**src/rtl/instruction_fetch_stage_pkg.sv**
```systemverilog
// Shared definitions for the instruction fetch stage: next-PC select codes,
// FSM state encoding and the NOP word inserted as an IF/ID bubble.
package instruction_fetch_stage_pkg;

    localparam logic [1:0] PCSRC_SEQ = 2'd0;
    localparam logic [1:0] PCSRC_BR  = 2'd1;
    localparam logic [1:0] PCSRC_J   = 2'd2;
    localparam logic [1:0] PCSRC_JR  = 2'd3;

    localparam logic [31:0] NOP_INSTR = 32'h0000_0000;

    typedef enum logic [1:0] {
        ST_IDLE  = 2'd0,
        ST_FETCH = 2'd1,
        ST_HOLD  = 2'd2,
        ST_DRAIN = 2'd3
    } if_state_t;

    // Redirect targets are forced onto a word boundary.
    function automatic logic [31:0] align_target(input logic [31:0] addr);
        return {addr[31:2], 2'b00};
    endfunction

endpackage

```
**src/rtl/if_id_reg.sv**
```systemverilog
// IF/ID pipeline register: flush inserts a NOP bubble and wins over load;
// a load without a delivered word also leaves a bubble behind.
module if_id_reg
    import instruction_fetch_stage_pkg::*;
(
    input  logic        i_clk,
    input  logic        i_rst,
    input  logic        i_load,
    input  logic        i_flush,
    input  logic        i_valid,
    input  logic [31:0] i_instr,
    input  logic [31:0] i_pcplus4,
    output logic [31:0] o_instr,
    output logic [31:0] o_pcplus4,
    output logic        o_valid
);

    logic [31:0] r_instr;
    logic [31:0] r_pcplus4;
    logic        r_valid;

    always_ff @(posedge i_clk or posedge i_rst) begin
        if (i_rst) begin
            r_instr   <= NOP_INSTR;
            r_pcplus4 <= 32'h0000_0000;
            r_valid   <= 1'b0;
        end else if (i_flush) begin
            r_instr <= NOP_INSTR;
            r_valid <= 1'b0;
        end else if (i_load) begin
            r_valid <= i_valid;
            if (i_valid) begin
                r_instr   <= i_instr;
                r_pcplus4 <= i_pcplus4;
            end else begin
                r_instr <= NOP_INSTR;
            end
        end
    end

    assign o_instr   = r_instr;
    assign o_pcplus4 = r_pcplus4;
    assign o_valid   = r_valid;

endmodule

```
**src/rtl/instruction_fetch_stage.sv**
```systemverilog
// Instruction fetch stage: PC, fetch FSM (IDLE/FETCH/HOLD/DRAIN), hold buffer
// and IF/ID register. Define IF_PERF_CNT_EN to add stall_cnt/flush_cnt outputs.
module instruction_fetch_stage
    import instruction_fetch_stage_pkg::*;
#(
    parameter logic [31:0] RESET_PC = 32'h0000_0000
)
(
    input  logic        Clk,
    input  logic        Reset,
    input  logic        PCWrite,
    input  logic        IF_ID_Write,
    input  logic        IF_ID_flush,
    input  logic [1:0]  PCSrc,
    input  logic [31:0] BranchTarget,
    input  logic [31:0] JumpTarget,
    input  logic [31:0] JumpRegTarget,
    output logic        imem_req,
    output logic [31:0] imem_addr,
    input  logic        imem_ready,
    input  logic [31:0] imem_rdata,
    output logic [31:0] IF_ID_Instruction,
    output logic [31:0] IF_ID_PCPlus4,
    output logic        IF_ID_Valid
`ifdef IF_PERF_CNT_EN
    ,
    output logic [31:0] stall_cnt,
    output logic [31:0] flush_cnt
`endif
);

    if_state_t   r_state;
    if_state_t   w_state_next;
    logic [31:0] r_pc;
    logic [31:0] w_pc_next;
    logic [31:0] w_pc_plus4;
    logic [31:0] w_target;
    logic [31:0] r_hold_instr;
    logic        w_hold_load;
    logic        w_redirect;
    logic        w_fetch_vld;
    logic [31:0] w_fetch_instr;

    assign w_pc_plus4 = r_pc + 32'd4;
    assign w_redirect = PCWrite && (PCSrc != PCSRC_SEQ);
    assign imem_addr  = r_pc;

    always_comb begin
        w_target = align_target(BranchTarget);
        case (PCSrc)
            PCSRC_J:  w_target = align_target(JumpTarget);
            PCSRC_JR: w_target = align_target(JumpRegTarget);
            default:  w_target = align_target(BranchTarget);
        endcase
    end

    always_ff @(posedge Clk or posedge Reset) begin
        if (Reset) begin
            r_state <= ST_IDLE;
        end else begin
            r_state <= w_state_next;
        end
    end

    always_comb begin
        w_state_next  = r_state;
        w_pc_next     = r_pc;
        w_hold_load   = 1'b0;
        w_fetch_vld   = 1'b0;
        w_fetch_instr = NOP_INSTR;
        imem_req      = 1'b0;
        case (r_state)
            ST_IDLE: begin
                w_state_next = ST_FETCH;
                if (w_redirect) begin
                    w_pc_next = w_target;
                end
            end
            ST_FETCH: begin
                imem_req = 1'b1;
                if (imem_ready && IF_ID_Write) begin
                    w_fetch_vld   = 1'b1;
                    w_fetch_instr = imem_rdata;
                end
                // An outstanding request must still complete after a redirect.
                if (w_redirect) begin
                    w_pc_next    = w_target;
                    w_state_next = imem_ready ? ST_FETCH : ST_DRAIN;
                end else if (imem_ready) begin
                    if (IF_ID_Write) begin
                        if (PCWrite) begin
                            w_pc_next = w_pc_plus4;
                        end
                    end else begin
                        w_hold_load  = 1'b1;
                        w_state_next = ST_HOLD;
                    end
                end
            end
            ST_HOLD: begin
                if (w_redirect) begin
                    w_pc_next    = w_target;
                    w_state_next = ST_FETCH;
                end else if (IF_ID_Write) begin
                    w_fetch_vld   = 1'b1;
                    w_fetch_instr = r_hold_instr;
                    w_state_next  = ST_FETCH;
                    if (PCWrite) begin
                        w_pc_next = w_pc_plus4;
                    end
                end
            end
            ST_DRAIN: begin
                if (w_redirect) begin
                    w_pc_next = w_target;
                end
                if (imem_ready) begin
                    w_state_next = ST_FETCH;
                end
            end
            default: begin
                w_state_next = ST_IDLE;
            end
        endcase
    end

    always_ff @(posedge Clk or posedge Reset) begin
        if (Reset) begin
            r_pc         <= RESET_PC;
            r_hold_instr <= NOP_INSTR;
        end else begin
            r_pc <= w_pc_next;
            if (w_hold_load) begin
                r_hold_instr <= imem_rdata;
            end
        end
    end

    if_id_reg u_if_id_reg (
        .i_clk     (Clk),
        .i_rst     (Reset),
        .i_load    (IF_ID_Write),
        .i_flush   (IF_ID_flush),
        .i_valid   (w_fetch_vld),
        .i_instr   (w_fetch_instr),
        .i_pcplus4 (w_pc_plus4),
        .o_instr   (IF_ID_Instruction),
        .o_pcplus4 (IF_ID_PCPlus4),
        .o_valid   (IF_ID_Valid)
    );

`ifdef IF_PERF_CNT_EN
    logic [31:0] r_stall_cnt;
    logic [31:0] r_flush_cnt;

    always_ff @(posedge Clk or posedge Reset) begin
        if (Reset) begin
            r_stall_cnt <= 32'h0000_0000;
            r_flush_cnt <= 32'h0000_0000;
        end else begin
            if (!IF_ID_Write) begin
                r_stall_cnt <= r_stall_cnt + 32'd1;
            end
            if (IF_ID_flush) begin
                r_flush_cnt <= r_flush_cnt + 32'd1;
            end
        end
    end

    assign stall_cnt = r_stall_cnt;
    assign flush_cnt = r_flush_cnt;
`endif

endmodule

```
**config.mk**
```make
export PLATFORM = asap7
export DESIGN_NAME = instruction_fetch_stage
export DESIGN_NICKNAME = d
export VERILOG_FILES = /design/src/rtl/instruction_fetch_stage_pkg.sv /design/src/rtl/if_id_reg.sv /design/src/rtl/instruction_fetch_stage.sv
export SDC_FILE = /design/constraint.sdc
export NUM_CORES = 1
export LEC_CHECK = 0
export BUFFER_PORTS_ARGS = -buffer_cell BUFx2_ASAP7_75t_R
export CAP_MARGIN = 10
export CORE_MARGIN = 0.75
export CORE_UTILIZATION = 50
export CORNER = WC
export CTS_CLUSTER_SIZE = 12
export DETAILED_ROUTE_END_ITERATION = 6
export PLACE_DENSITY = 0.86
export SYNTH_ARGS = -nofsm -noshare
export SYNTH_HDL_FRONTEND = slang
export SYNTH_HIERARCHICAL = 1
export SYNTH_MINIMUM_KEEP_SIZE = 0
export SYNTH_SLANG_ARGS = --single-unit
```
**constraint.sdc**
```tcl
# times in ps, capacitances in fF
create_clock -name Clk -period 780 [get_ports Clk]
set_clock_uncertainty 5 [all_clocks]
set_input_delay 78 -clock Clk [delete_from_list [all_inputs] [get_ports Clk]]
set_output_delay 78 -clock Clk [all_outputs]
set_load 2 [all_outputs]
```
# After elaboration in Yosys (flattened, before gate mapping)
# Cells that the tools add are included.
classes:
  div: 0
  magnitude_cmp: 0
  n_mul: 0
  n_eq_ne: 10
  n_bitwise: 1
  n_reduce_logical: 9
  n_addsub: 1
  n_mux: 33
  shifts: 0
op_table:
  columns: ["cell", "count"]
  rows:
  - ["$mux W32", 11]
  - ["$pmux W32 S2", 2]
  - ["$pmux W32 S3", 1]
  - ["$add A32 B3 Y32 const B", 1]
  - ["$mux W2", 7]
  - ["$mux W1", 10]
  - ["$ne A3 B3 Y1 const B", 3]
  - ["$eq A2 B2 Y1 const B", 4]
  - ["$pmux W2 S4", 1]
  - ["$reduce_and A4 Y1", 1]
  - ["$reduce_bool A2 Y1", 2]
  - ["$reduce_and A3 Y1", 1]
  - ["$eq A2 B1 Y1 const B", 1]
  - ["$logic_and A1 B1 Y1", 2]
  - ["$logic_not A2 Y1", 1]
  - ["$ne A2 B1 Y1 const B", 1]
  - ["$ne A2 B2 Y1 const B", 1]
  - ["$pmux W1 S2", 1]
  - ["$reduce_and A2 Y1", 1]
  - ["$reduce_or A2 Y1", 1]
  - ["$not A1 Y1", 1]
totals:
  rom_bits: 0
  latch_bits: 0
  input_bits: 136
  memories: 0
  regBits: 131
  elab_cells: 60
  output_inout_bits: 98
  mem_bits_rw: 0

# Longest topological paths before layout
# Gate-level depths: netlist of the first run.
logic_depth:
  depth_word: 7
  ltp_mapped: 10
  mapped_depth_nobuf: 8

# By module
# The synthesis of the first run kept the hierarchy.
by_module_without_submodules:
  columns: ["mod", "seq_area_each_um2", "instances", "area_per_inst_um2", "cells_each"]
  rows:
  - ["instruction_fetch_stage", 24.261, 1, 74.358, 587]
  - ["if_id_reg", 24.640, 1, 48.129, 359]

# Least setup slack after synthesis of the first run
# OpenSTA, ideal clock, no wires.
synth_timing:
  path_kind: "register to register"
  startpoint: "register r_pc[2], in the netlist imem_addr[2]"
  endpoint: "register u_if_id_reg.r_pcplus4[24], in the netlist u_if_id_reg/o_pcplus4[24]"
  t_arrival_ps: 518.2
  setup_slack_ps: 219.6
  path_stages_with_launch: 10
  t_required_ps: 737.9
  period_less_slack_ps: 560.4
  setup_time_ps: 37.1
  n_path_buf: 2
  path_cell_list: "DFFASRHQNx1 -> BUFx4f -> OR4x2 -> OR4x2 -> BUFx6f -> OR4x1 -> XNOR2x2 -> INVx1 -> AND4x1 -> AOI21x1"
synth_via:
  elab_chain_len: 1
synth_rtl:
  columns: ["item", "line_no", "source"]
  rows:
  - ["from (decl)", "instruction_fetch_stage.sv:34", "logic [31:0] r_pc;"]
  - ["from (signal assigned)", "instruction_fetch_stage.sv:132", "r_pc <= w_pc_next;"]
  - ["$add A32 B3 Y32", "instruction_fetch_stage.sv:44", "assign w_pc_plus4 = r_pc + 32'd4;"]
  - ["named net w_pc_plus4[24]", "instruction_fetch_stage.sv:36", "logic [31:0] w_pc_plus4;"]
  - ["to (signal assigned)", "if_id_reg.sv:34", "r_pcplus4 <= i_pcplus4;"]
  - ["to (decl)", "if_id_reg.sv:19", "logic [31:0] r_pcplus4;"]
# The timed path passes the listed nets, and every way through them passes these cells.
# A chain may end at the register's enable or synchronous reset.

# Worst setup path in the final report of the first run
layout_timing:
  startpoint: "register r_pc[2], in the netlist imem_addr[2]"
  endpoint: "register u_if_id_reg.r_pcplus4[20], in the netlist u_if_id_reg/o_pcplus4[20]"
# The elaborated chain is that of the path after synthesis.

==> results of run 1 <==
[power by group through the flow]
stage / sequential [mW] / clock, mW / combinational (mW)
4_1_cts: 0.235 / 0.159 / 0.224
3_3_place_gp: 0.236 / 0 / 0.217
6_report: 0.235 / 0.159 / 0.223
2_1_floorplan: 0.228 / 0 / 0.170
5_1_grt: 0.239 / 0.165 / 0.235
3_5_place_dp: 0.238 / 0 / 0.221
[sequential cells by signal, summed over array words and instances (netlist names)]
| register | count |
|---|---|
| r_hold_instr | 32 |
| u_if_id_reg/o_valid | 1 |
| u_if_id_reg/o_pcplus4 | 32 |
| u_if_id_reg/o_instr | 32 |
| imem_addr | 30 |
| r_state | 2 |
[cells in the mapped netlist, drive strengths merged]
master | number | area share (%)
INV | 174 | 6.2
DFFASRHQN | 129 | 40
BUF | 78 | 5.4
OA21 | 69 | 5.7
NAND2 | 54 | 3.9
AO21 | 48 | 3.4
AND3 | 42 | 3.0
NOR2 | 42 | 3.0
AND2 | 39 | 2.8
AOI21 | 38 | 3.6
AND4 | 36 | 3.0
AO22 | 32 | 3.4
OA211 | 24 | 2.3
XNOR2 | 24 | 3.1
OR2 | 23 | 1.7
OR4 | 17 | 1.5
OR3 | 15 | 1.1
AOI22 | 13 | 1.5
AO221 | 11 | 1.3
OAI21 | 10 | 0.95
OAI22 | 6 | 0.71
NOR3 | 4 | 0.52
OR5 | 4 | 0.40
AO32 | 3 | 0.29
AOI211 | 2 | 0.29
TIEHI | 2 | 0.071
XOR2 | 2 | 0.26
AND5 | 1 | 0.095
AO211 | 1 | 0.19
OA22 | 1 | 0.12
OA33 | 1 | 0.12
TIELO | 1 | 0.036
[cell usage in the layout (no fill, tap or decap), types with 3 or more instances in the layout]
| cell type | Yosys | routed |
|---|---|---|
| BUFx2 | 63 | 268 |
| OR2x2 | 22 | 22 |
| AND2x2 | 39 | 39 |
| OR3x1 | 15 | 15 |
| XNOR2x2 | 24 | 24 |
| NOR3x1 | 4 | 4 |
| INVx3 | 0 | 5 |
| AOI21x1 | 38 | 38 |
| AND3x1 | 42 | 42 |
| AND4x1 | 36 | 36 |
| INVx5 | 0 | 5 |
| AO32x1 | 3 | 3 |
| AO21x1 | 48 | 48 |
| OA211x2 | 24 | 24 |
| OR4x2 | 6 | 6 |
| BUFx10 | 0 | 18 |
| BUFx5 | 0 | 3 |
| OAI22x1 | 6 | 6 |
| NAND2x1 | 54 | 54 |
| OAI21x1 | 10 | 10 |
| TIELOx1 | 1 | 4 |
| AO221x1 | 11 | 11 |
| INVx1 | 173 | 170 |
| AO22x1 | 32 | 32 |
| DFFASRHQNx1 | 129 | 129 |
| AOI22x1 | 13 | 13 |
| OA21x2 | 69 | 69 |
| OR4x1 | 11 | 11 |
| NOR2x1 | 42 | 42 |
| TIEHIx1 | 2 | 129 |
[worst max-delay path: cells and delay by family (launching register included)]
family / cells / cell delay, ps
AO/OA/AOI/OAI: 1 / 19
XOR/XNOR: 1 / 51
buffers and inverters: 1 / 13
flip-flops: 1 / 139
AND/OR/NAND/NOR: 4 / 337
[metal layers]
metal	routed length, µm	global-route usage (%)	vias to the layer above
M7	0	0	-
M6	0	0	0
M5	67	2.36	0
M4	361	3.92	113
M3	1330	22.5	801
M2	949	25.8	4984
M1	-	-	3700
[layout make-up]
class | count | area, µm²
clock buffers | 20 | 3.95
clock inverters | 12 | 1.60
fillers | 1183 | 89.6
inverters | 174 | 7.70
multi-input cells | 562 | 59.2
flip-flops and latches | 129 | 48.9
well taps | 114 | 3.32
tie cells | 133 | 5.82
repair buffers | 273 | 20.1
[kinds of logic after synthesis]
| kind of cell | Yosys count | share of synthesized area, % |
|---|---|---|
| AND/OR/NAND/NOR | 277 | 20.9 |
| AO/OA/AOI/OAI | 259 | 24.0 |
| buffers and inverters | 252 | 11.6 |
| flip-flops | 129 | 39.9 |
| XOR/XNOR | 26 | 3.40 |
| other | 3 | 0.107 |
[path summary, 6_finish.rpt]
check / cells after the start / slack, ps / endpoint / startpoint
max: 7 / 167 / u_if_id_reg/o_pcplus4[20] / imem_addr[2]
min: 4 / 10 / imem_addr[15] / BranchTarget[15]
max reg2reg: 7 / 167 / u_if_id_reg/o_pcplus4[20] / imem_addr[2]
min in group asynchronous: 3 / 22 / u_if_id_reg/o_pcplus4[11] / Reset
min reg2reg: 1 / 79 / u_if_id_reg/o_pcplus4[13] / u_if_id_reg/o_pcplus4[13]
max in group asynchronous: 4 / 542 / u_if_id_reg/o_valid / Reset
==> flow_summary_export.csv, run 1 <==
group,metric,value,unit
setup_path,crit_top_cell,"OR4x2",
routing,ant_nets,0,
logic_synthesis,synth-seq-cells,129,
clock_network,clkSinkCount,129,
timing,maxSlewHeadroom,17.2,%
pwr,power.density,4100,nW/µm²
timing,final.min_clock_period,613,ps
setup_path,slowest_delay,139,ps
clock_network,cts_root_buffer,"BUFx4",
logic_synthesis,yosysWarnings,33,
clock_network,clk_path_buf_depth,2,
cells_and_area,area_delta_synth_final,22.9,%
cells_and_area,drive_gt1_share,38.4,%
setup_path,cp.required,856,ps
timing,fmax,1630,MHz
logic_synthesis,synth-seq-area-share,39.9,%
logic_synthesis,syn_avg_cell_area,0.129,µm²
clock_network,htree_levels,4,
pwr,power,0.617,mW
clock_network,cts_resized,0,
pwr,pwr-share-clk,25.7,%
logic_synthesis,synthesis.area,122,µm²
pwr,p_int,0.393,mW
pwr,power_leakage,1480,nW
floorplan,die_area,294,µm²
floorplan,io_pins,234,
cells_and_area,utilization,62.7,%
cells_and_area,diodes,0,
placed_design,pre_cts_slack,183,ps
routing,num_vias,9598,
clock_network,postCtsSetupBuffers,0,
pwr,p_switching,0.222,mW
placed_design,dp.cells,1351,
floorplan,initial_core_util,51.0,%
global_routing,grt_pass1_vias,8916,
global_routing,grt_max_degree,80,
pwr,peakVddDrop,2070,µV
cells_and_area,fin_cells,1417,
routing,drc,0,
clock_network,cts_made_buffers,17,
placed_design,io_buffers,225,
placed_design,hpwlAfterDp,1.99,mm
setup_path,crit_slowest_cell,"DFFASRHQNx1",
pwr,seq_power_share,38.1,%
clock_network,cts_hold_buf,34,
floorplan,die-width,17.2,µm
routing,route.final.wire_length,2.70,mm
clock_network,clk_latency,124,ps
clock_network,cts.reportedPaths.clkPinSlew,24,ps
global_routing,track_usage,11.1,%
floorplan,rows,57,
floorplan,die_height,17.2,µm
timing,tns,0,ps
status,outcome,"finished, final reports clean",
placed_design,routabilityCongestion,0.587,
logic_synthesis,ys_types,40,
timing,finalHoldViolCount,0,
floorplan,core_area,240,µm²
pwr,combPwrFrac,36.2,%
worst_hold_path,holdCritPathClass,"in2reg",
routing,initialDrtViolationCount,223,
timing,period_share,78.6,%
timing,hold_slack,10.2,ps
setup_path,crit_type,"reg2reg",
timing,fin_ws,167,ps
timing,rsz0062_at_grt,"false",
routing,routedWlPerCell,1.91,µm
job,cap_violations,0,
logic_synthesis,syn_inst,946,
setup_path,worstPathCellList,"OR4x2 > OR4x2 > OR4x2 > XNOR2x2 > INVx1 > AND4x1 > AOI21x1",
timing,setup_violations,0,
setup_path,worstPathArrival,689,ps
cells_and_area,fin_nets,1426,
setup_path,start_kind,"flip-flop",
timing,drv_slew,0,
timing,tightest_slew,265,ps
setup_path,path_max_fanout,15,
clock_network,tritoncts,"done",
global_routing,overflow,0,
setup_path,cp-end-kind,"flip-flop",
placed_design,postPlaceCellArea,143,µm²
routing,via_per_inst,6.77,
routing,first_pass_iters,4,
pwr,swShare,36.0,%
global_routing,grt_first_pass_wirelength,4.38,mm
cells_and_area,stdcell_area,151,µm²
(Power assumes the default switching activity.)
==> run 2: changes to the inputs <==
--- a/config.mk
+++ b/config.mk
@@ -5,6 +5,7 @@
 export SDC_FILE = /design/constraint.sdc
 export NUM_CORES = 1
 export LEC_CHECK = 0
+export ABC_AREA = 1
 export BUFFER_PORTS_ARGS = -buffer_cell BUFx2_ASAP7_75t_R
 export CAP_MARGIN = 10
 export CORE_MARGIN = 0.75
==> constraint.sdc (replaced) <==
# times in ps, capacitances in fF
create_clock -name Clk -period 580 [get_ports Clk]
set_clock_uncertainty 5 [all_clocks]
set_input_delay 58 -clock Clk [delete_from_list [all_inputs] [get_ports Clk]]
set_output_delay 58 -clock Clk [all_outputs]
set_load 2 [all_outputs]
==> run 2 against run 1 <==
Effect of this change:
- final area is 7.1% higher
- non-clock buffer count is 69 higher
- largest cell class unchanged
- clock-buffer cell count stayed put
- die area is 5.2% higher
==> flow_summary_export.csv, run 2 <==
group,metric,value,unit
status,outcome,"finished, final reports clean",
routing,num_vias,9935,
timing,final.min_clock_period,509,ps
setup_path,cp.required,663,ps
logic_synthesis,netlist.area_leader.share,37.8,%
timing,tns,0,ps
routing,routedWlPerCell,1.86,µm
global_routing,grt_first_pass_wirelength,4.64,mm
global_routing,overflow,0,
logic_synthesis,synth_top_cell_by_area,"DFFASRHQNx1",
setup_path,crit_type,"reg2reg",
clock_network,cts_resized,0,
pwr,power,1.10,mW
timing,maxSlewHeadroom,17.2,%
logic_synthesis,synthTopCellsByArea,"DFFASRHQNx1 38%, OAI21x1 14%, INVx1 6.4%",
setup_path,start_kind,"flip-flop",
cells_and_area,utilization,63.1,%
placed_design,routabilityCongestion,0.586,
floorplan,io_pins,234,
routing,initialDrtViolationCount,193,
cells_and_area,area_delta_synth_final,24.6,%
logic_synthesis,synth_common_cells,"188 x INVx1, 159 x OAI21x1, 129 x DFFASRHQNx1",
timing,hold_slack,4.75,ps
setup_path,crit_slowest_cell,"DFFASRHQNx1",
cells_and_area,fillers,1183,
setup_path,slowest_delay,123,ps
setup_path,cp-end-kind,"flip-flop",
clock_network,cts_made_buffers,17,
logic_synthesis,yosysWarnings,33,
clock_network,clk_latency,125,ps
timing,drv_slew,0,
logic_synthesis,synth-seq-cells,129,
floorplan,die-width,17.6,µm
timing,finalHoldViolCount,0,
cells_and_area,fin_cells,1545,
setup_path,worstPathCellList,"NOR2x2 > NAND2x2 > NOR2x1 > NAND3x1 > INVx1 > NAND2x1 > AND2x2 > INVx1 > OAI21x1",
global_routing,grt_max_degree,47,
routing,via_per_inst,6.43,
timing,fmax,1960,MHz
clock_network,tritoncts,"done",
worst_hold_path,holdCritPathClass,"in2reg",
clock_network,clk_path_buf_depth,2,
routing,drc,0,
clock_network,clkSinkCount,129,
clock_network,cts_root_buffer,"BUFx4",
floorplan,core_area,255,µm²
pwr,power_leakage,1560,nW
cells_and_area,regArea,48.9,µm²
floorplan,initial_core_util,50.7,%
routing,first_pass_iters,4,
logic_synthesis,synth_most_common_cell,"INVx1",
routing,ant_nets,0,
logic_synthesis,synthesis.area,129,µm²
timing,rsz0062_at_grt,"false",
pwr,power.density,6830,nW/µm²
placed_design,hpwlAfterDp,2.14,mm
cells_and_area,diodes,0,
timing,tightest_slew,265,ps
timing,setup_violations,0,
setup_path,crit_top_cell,"INVx1",
floorplan,die_height,17.6,µm
placed_design,dp.cells,1418,
clock_network,htree_levels,4,
global_routing,grt_pass1_vias,9678,
pwr,peakVddDrop,3110,µV
floorplan,die_area,309,µm²
cells_and_area,multi_input_area,62.1,µm²
cells_and_area,mostFrequentLayoutCells,"332 x BUFx2, 185 x INVx1, 159 x OAI21x1",
logic_synthesis,synth-seq-area-share,37.8,%
routing,route.final.wire_length,2.88,mm
logic_synthesis,ys_types,32,
job,cap_violations,0,
setup_path,path_max_fanout,7,
cells_and_area,layout_commonest_cell,"BUFx2",
logic_synthesis,syn_avg_cell_area,0.128,µm²
logic_synthesis,async_flop_share,100,%
logic_synthesis,syn_inst,1011,
floorplan,rows,59,
global_routing,track_usage,11.6,%
timing,period_share,87.8,%
cells_and_area,fin_nets,1550,
clock_network,postCtsSetupBuffers,0,
cells_and_area,drive_gt1_share,33.6,%
clock_network,cts.reportedPaths.clkPinSlew,23,ps
placed_design,io_buffers,225,
setup_path,worstPathArrival,592,ps
logic_synthesis,synthFlopType,"DFFASRHQNx1",
run 2: cell count changes after synthesis, sizes merged, moves of 29 or more:
cell / change
NAND2: +60
AND4: -36
AO32: +29
INV: +39
OAI21: +149
AND3: -34
NOR2: +48
OA21: -63
run 2: path summary, 6_finish.rpt:
path	start	to	slack (ps)	cells after the start
min	IF_ID_flush	u_if_id_reg/o_pcplus4[31]	5	3
max in group asynchronous	Reset	u_if_id_reg/o_pcplus4[8]	371	4
max	imem_addr[2]	u_if_id_reg/o_pcplus4[24]	71	9
min reg2reg	u_if_id_reg/o_pcplus4[18]	u_if_id_reg/o_pcplus4[18]	89	3
min in group asynchronous	Reset	u_if_id_reg/o_pcplus4[22]	12	3
max reg2reg	imem_addr[2]	u_if_id_reg/o_pcplus4[24]	71	9
run 2: cells by family (layout without fill, tap and decap cells):
logic type | after synthesis | count (layout) | synth area share, %
compound gates | 310 | 310 | 26.8
buf+inv | 301 | 587 | 14.2
simple gates | 254 | 254 | 19.4
flops | 129 | 129 | 37.8
xor+xnor | 14 | 14 | 1.73
other cells | 3 | 133 | 0.101
run 2: timing repair:
action                     CTS  global route
setup endpoints to repair    0             0
hold buffers                92             3
hold endpoints to repair   147             3
run 2: stage by stage:
stage	instance area [µm²]	setup slack [ps]
final	161	71.0
after floorplan	135	92.8
after detailed placement	149	86.2
after CTS	161	77.8
after global placement	149	93.0
after global routing	161	62.3
run 2: report_power, final:
part           switching, mW  internal [mW]  total (mW)
clock network         0.0937          0.115       0.209
registers             0.0610          0.289       0.350
logic                  0.319          0.222       0.542
run 2: worst max-delay path, delay by kind of cell, from the launching register on:
kind	cells	cell delay, ps
simple gates	6	283
flops	1	123
buf+inv	2	42
compound gates	1	17
run 2: final cells by class:
| class | instances | share of cell area (%) |
|---|---|---|
| Tap cell | 118 | 2.13 |
| Inverter | 213 | 6.07 |
| Clock inverter | 12 | 1.26 |
| Tie cell | 133 | 3.61 |
| Multi-Input combinational cell | 578 | 38.5 |
| Clock buffer | 20 | 2.35 |
| Timing Repair Buffer | 342 | 15.8 |
| Sequential cell | 129 | 30.3 |
run 2: routing by layer:
layer,share of wire (%),wire length [µm],track usage [%],up-vias
M3,51,1460,24.8,761
M2,32,932,25.0,5240
M4,14,408,4.48,94
M5,2.7,79,2.47,0
M1,-,-,-,3840
M7,0,0,0,-
M6,0,0,0,0
==> run 3: changes to the inputs <==
==> constraint.sdc (replaced) <==
# times in ps, capacitances in fF
create_clock -name Clk -period 595 [get_ports Clk]
set_clock_uncertainty 5 [all_clocks]
set_input_delay 59.5 -clock Clk [delete_from_list [all_inputs] [get_ports Clk]]
set_output_delay 59.5 -clock Clk [all_outputs]
set_load 2 [all_outputs]
==> run 3 against run 2 <==
Effect of this change:
- global-route usage decreased by 0.19 points
- sequential share of layout area about the same
- worst setup slack improved by 19 ps
- maximum frequency increased by 0.72%
==> flow_summary_export.csv, run 3 (same netlist as run 2, synthesis figures left out) <==
group,metric,value,unit
cells_and_area,multi_input_area,62.1,µm²
floorplan,io_pins,234,
pwr,peakVddDrop,2590,µV
timing,tightest_slew,267,ps
timing,finalHoldViolCount,0,
pwr,power_leakage,1570,nW
floorplan,die_area,309,µm²
cells_and_area,regArea,48.9,µm²
setup_path,timing.rr.end,"u_if_id_reg/o_pcplus4[22]",
placed_design,routabilityCongestion,0.597,
clock_network,cts.reportedPaths.clkPinSlew,25,ps
routing,dr_wl_m3,1.37,mm
cells_and_area,utilization,63.2,%
floorplan,rows,59,
routing,via_per_inst,6.46,
cells_and_area,layout_commonest_cell,"BUFx2",
timing,setup_violations,0,
global_routing,track_usage,11.4,%
global_routing,grt_util_m3,23.2,%
routing,first_pass_iters,5,
routing,num_vias,9982,
placed_design,hpwlAfterDp,2.10,mm
clock_network,cts_made_buffers,17,
setup_path,cp.required,676,ps
setup_path,worstPathArrival,587,ps
cells_and_area,fillers,1163,
timing,final.min_clock_period,505,ps
clock_network,tritoncts,"done",
placed_design,postPlaceCellArea,149,µm²
setup_path,ff2ff_setup_slack,90,ps
clock_network,clk_latency,124,ps
setup_path,cp-end-kind,"flip-flop",
cells_and_area,stdcell_area,162,µm²
cells_and_area,fin_nets,1550,
setup_path,crit_slowest_cell,"DFFASRHQNx1",
setup_path,slowest_delay,114,ps
timing,drv_slew,0,
worst_hold_path,holdCritPathClass,"in2async",
floorplan,die-width,17.6,µm
pwr,power.density,6700,nW/µm²
routing,drc,0,
global_routing,grt.busiest_layer,"M2",
timing,fmax,1980,MHz
floorplan,core_area,255,µm²
status,outcome,"finished, final reports clean",
placed_design,io_buffers,225,
setup_path,crit_type,"reg2reg",
clock_network,clkSinkCount,129,
timing,period_share,84.9,%
setup_path,start_kind,"flip-flop",
global_routing,overflow,0,
cells_and_area,area_delta_synth_final,24.8,%
routing,ant_nets,0,
global_routing,use_m2,25.1,%
routing,wl_m4,411,µm
cells_and_area,diodes,0,
floorplan,die_height,17.6,µm
global_routing,grt_first_pass_wirelength,4.56,mm
setup_path,worstPathCellList,"NAND2x2 > NOR2x1 > AND2x2 > AO21x1 > NAND2x2 > BUFx6f > OAI21x1 > OAI21x1",
job,cap_violations,0,
global_routing,grt_pass1_vias,9504,
routing,routedWlPerCell,1.83,µm
timing,rsz0062_at_grt,"false",
clock_network,cts_root_buffer,"BUFx4",
routing,route.final.wire_length,2.83,mm
routing,wl_m2,930,µm
timing,tns,0,ps
cells_and_area,drive_gt1_share,33.6,%
setup_path,rr_worst_depth,8,
global_routing,grt_max_degree,36,
clock_network,htree_levels,4,
floorplan,initial_core_util,50.7,%
setup_path,path_max_fanout,15,
global_routing,grt_use_m4,4.44,%
cells_and_area,mostFrequentLayoutCells,"327 x BUFx2, 185 x INVx1, 159 x OAI21x1",
routing,initialDrtViolationCount,177,
timing,maxSlewHeadroom,16.4,%
setup_path,timing.rr.start,"r_state[1]",
pwr,power,1.08,mW
clock_network,clk_path_buf_depth,2,
==> run 3: cell count changes in the layout (fill, tap and decap cells not counted) <==
cell,delta
BUFx2,-5
BUFx3,+3
BUFx5,+3
INVx8,+3
BUFx6f,-2
BUFx8,-2
INVx3,-2
INVx4,-2
INVx6,+2
BUFx10,+1
CKINVDCx6p67,-1
CKINVDCx8,+1
INVx5,+1
==> run 3: routing by layer <==
metal | part of all wire [%] | up-vias
M7 | 0 | -
M6 | 0.035 | 0
M5 | 3.9 | 2
M4 | 15 | 128
M3 | 48 | 812
M2 | 33 | 5200
M1 | - | 3840
==> run 3: worst max-delay path by stage <==
stage            startpoint                         to
4_1_cts          r_state[1]   u_if_id_reg/o_pcplus4[4]
2_1_floorplan    r_state[1]  u_if_id_reg/o_pcplus4[18]
3_3_place_gp     r_state[1]   u_if_id_reg/o_pcplus4[4]
6_report         r_state[1]  u_if_id_reg/o_pcplus4[22]
5_1_grt        imem_addr[2]  u_if_id_reg/o_pcplus4[24]
3_5_place_dp     r_state[1]   u_if_id_reg/o_pcplus4[4]
==> run 3: area by class of cell <==
type                            count  area share (%)
Tie cell                          133            3.60
Tap cell                          118            2.13
Timing Repair Buffer              342            15.8
Clock inverter                     14            1.52
Sequential cell                   129            30.3
Clock buffer                       18            2.21
Multi-Input combinational cell    578            38.4
Inverter                          213            6.07
==> run 3: timing repair <==
action | in CTS | in global routing
gates resized for setup | 0 | 0
hold buffers | 93 | 1
endpoints found under the hold margin | 156 | 1
setup buffers | 0 | 0
==> run 3: where the power goes <==
| part | internal (mW) | leakage, nW | switching [mW] |
|---|---|---|---|
| clock | 0.112 | 104 | 0.100 |
| combinational | 0.217 | 1190 | 0.312 |
| sequential | 0.281 | 279 | 0.0582 |
==> run 3: critical path, delay by kind of cell (launching register included) <==
family / cells / cell delay [ps]
AOI/OAI and AO/OA: 3 / 93
DFF: 1 / 114
and+or+nand+nor: 4 / 193
buffers and inverters: 1 / 58
==> run 3: stage by stage <==
stage	hold slack (ps)	instances	setup slack, ps
2_1_floorplan	65.1	1141	108
4_1_cts	0.347	1544	92.7
3_5_place_dp	90.3	1419	99.2
3_3_place_gp	89.4	1419	104
5_1_grt	0.789	1545	72.5
6_report	0.738	1545	89.7
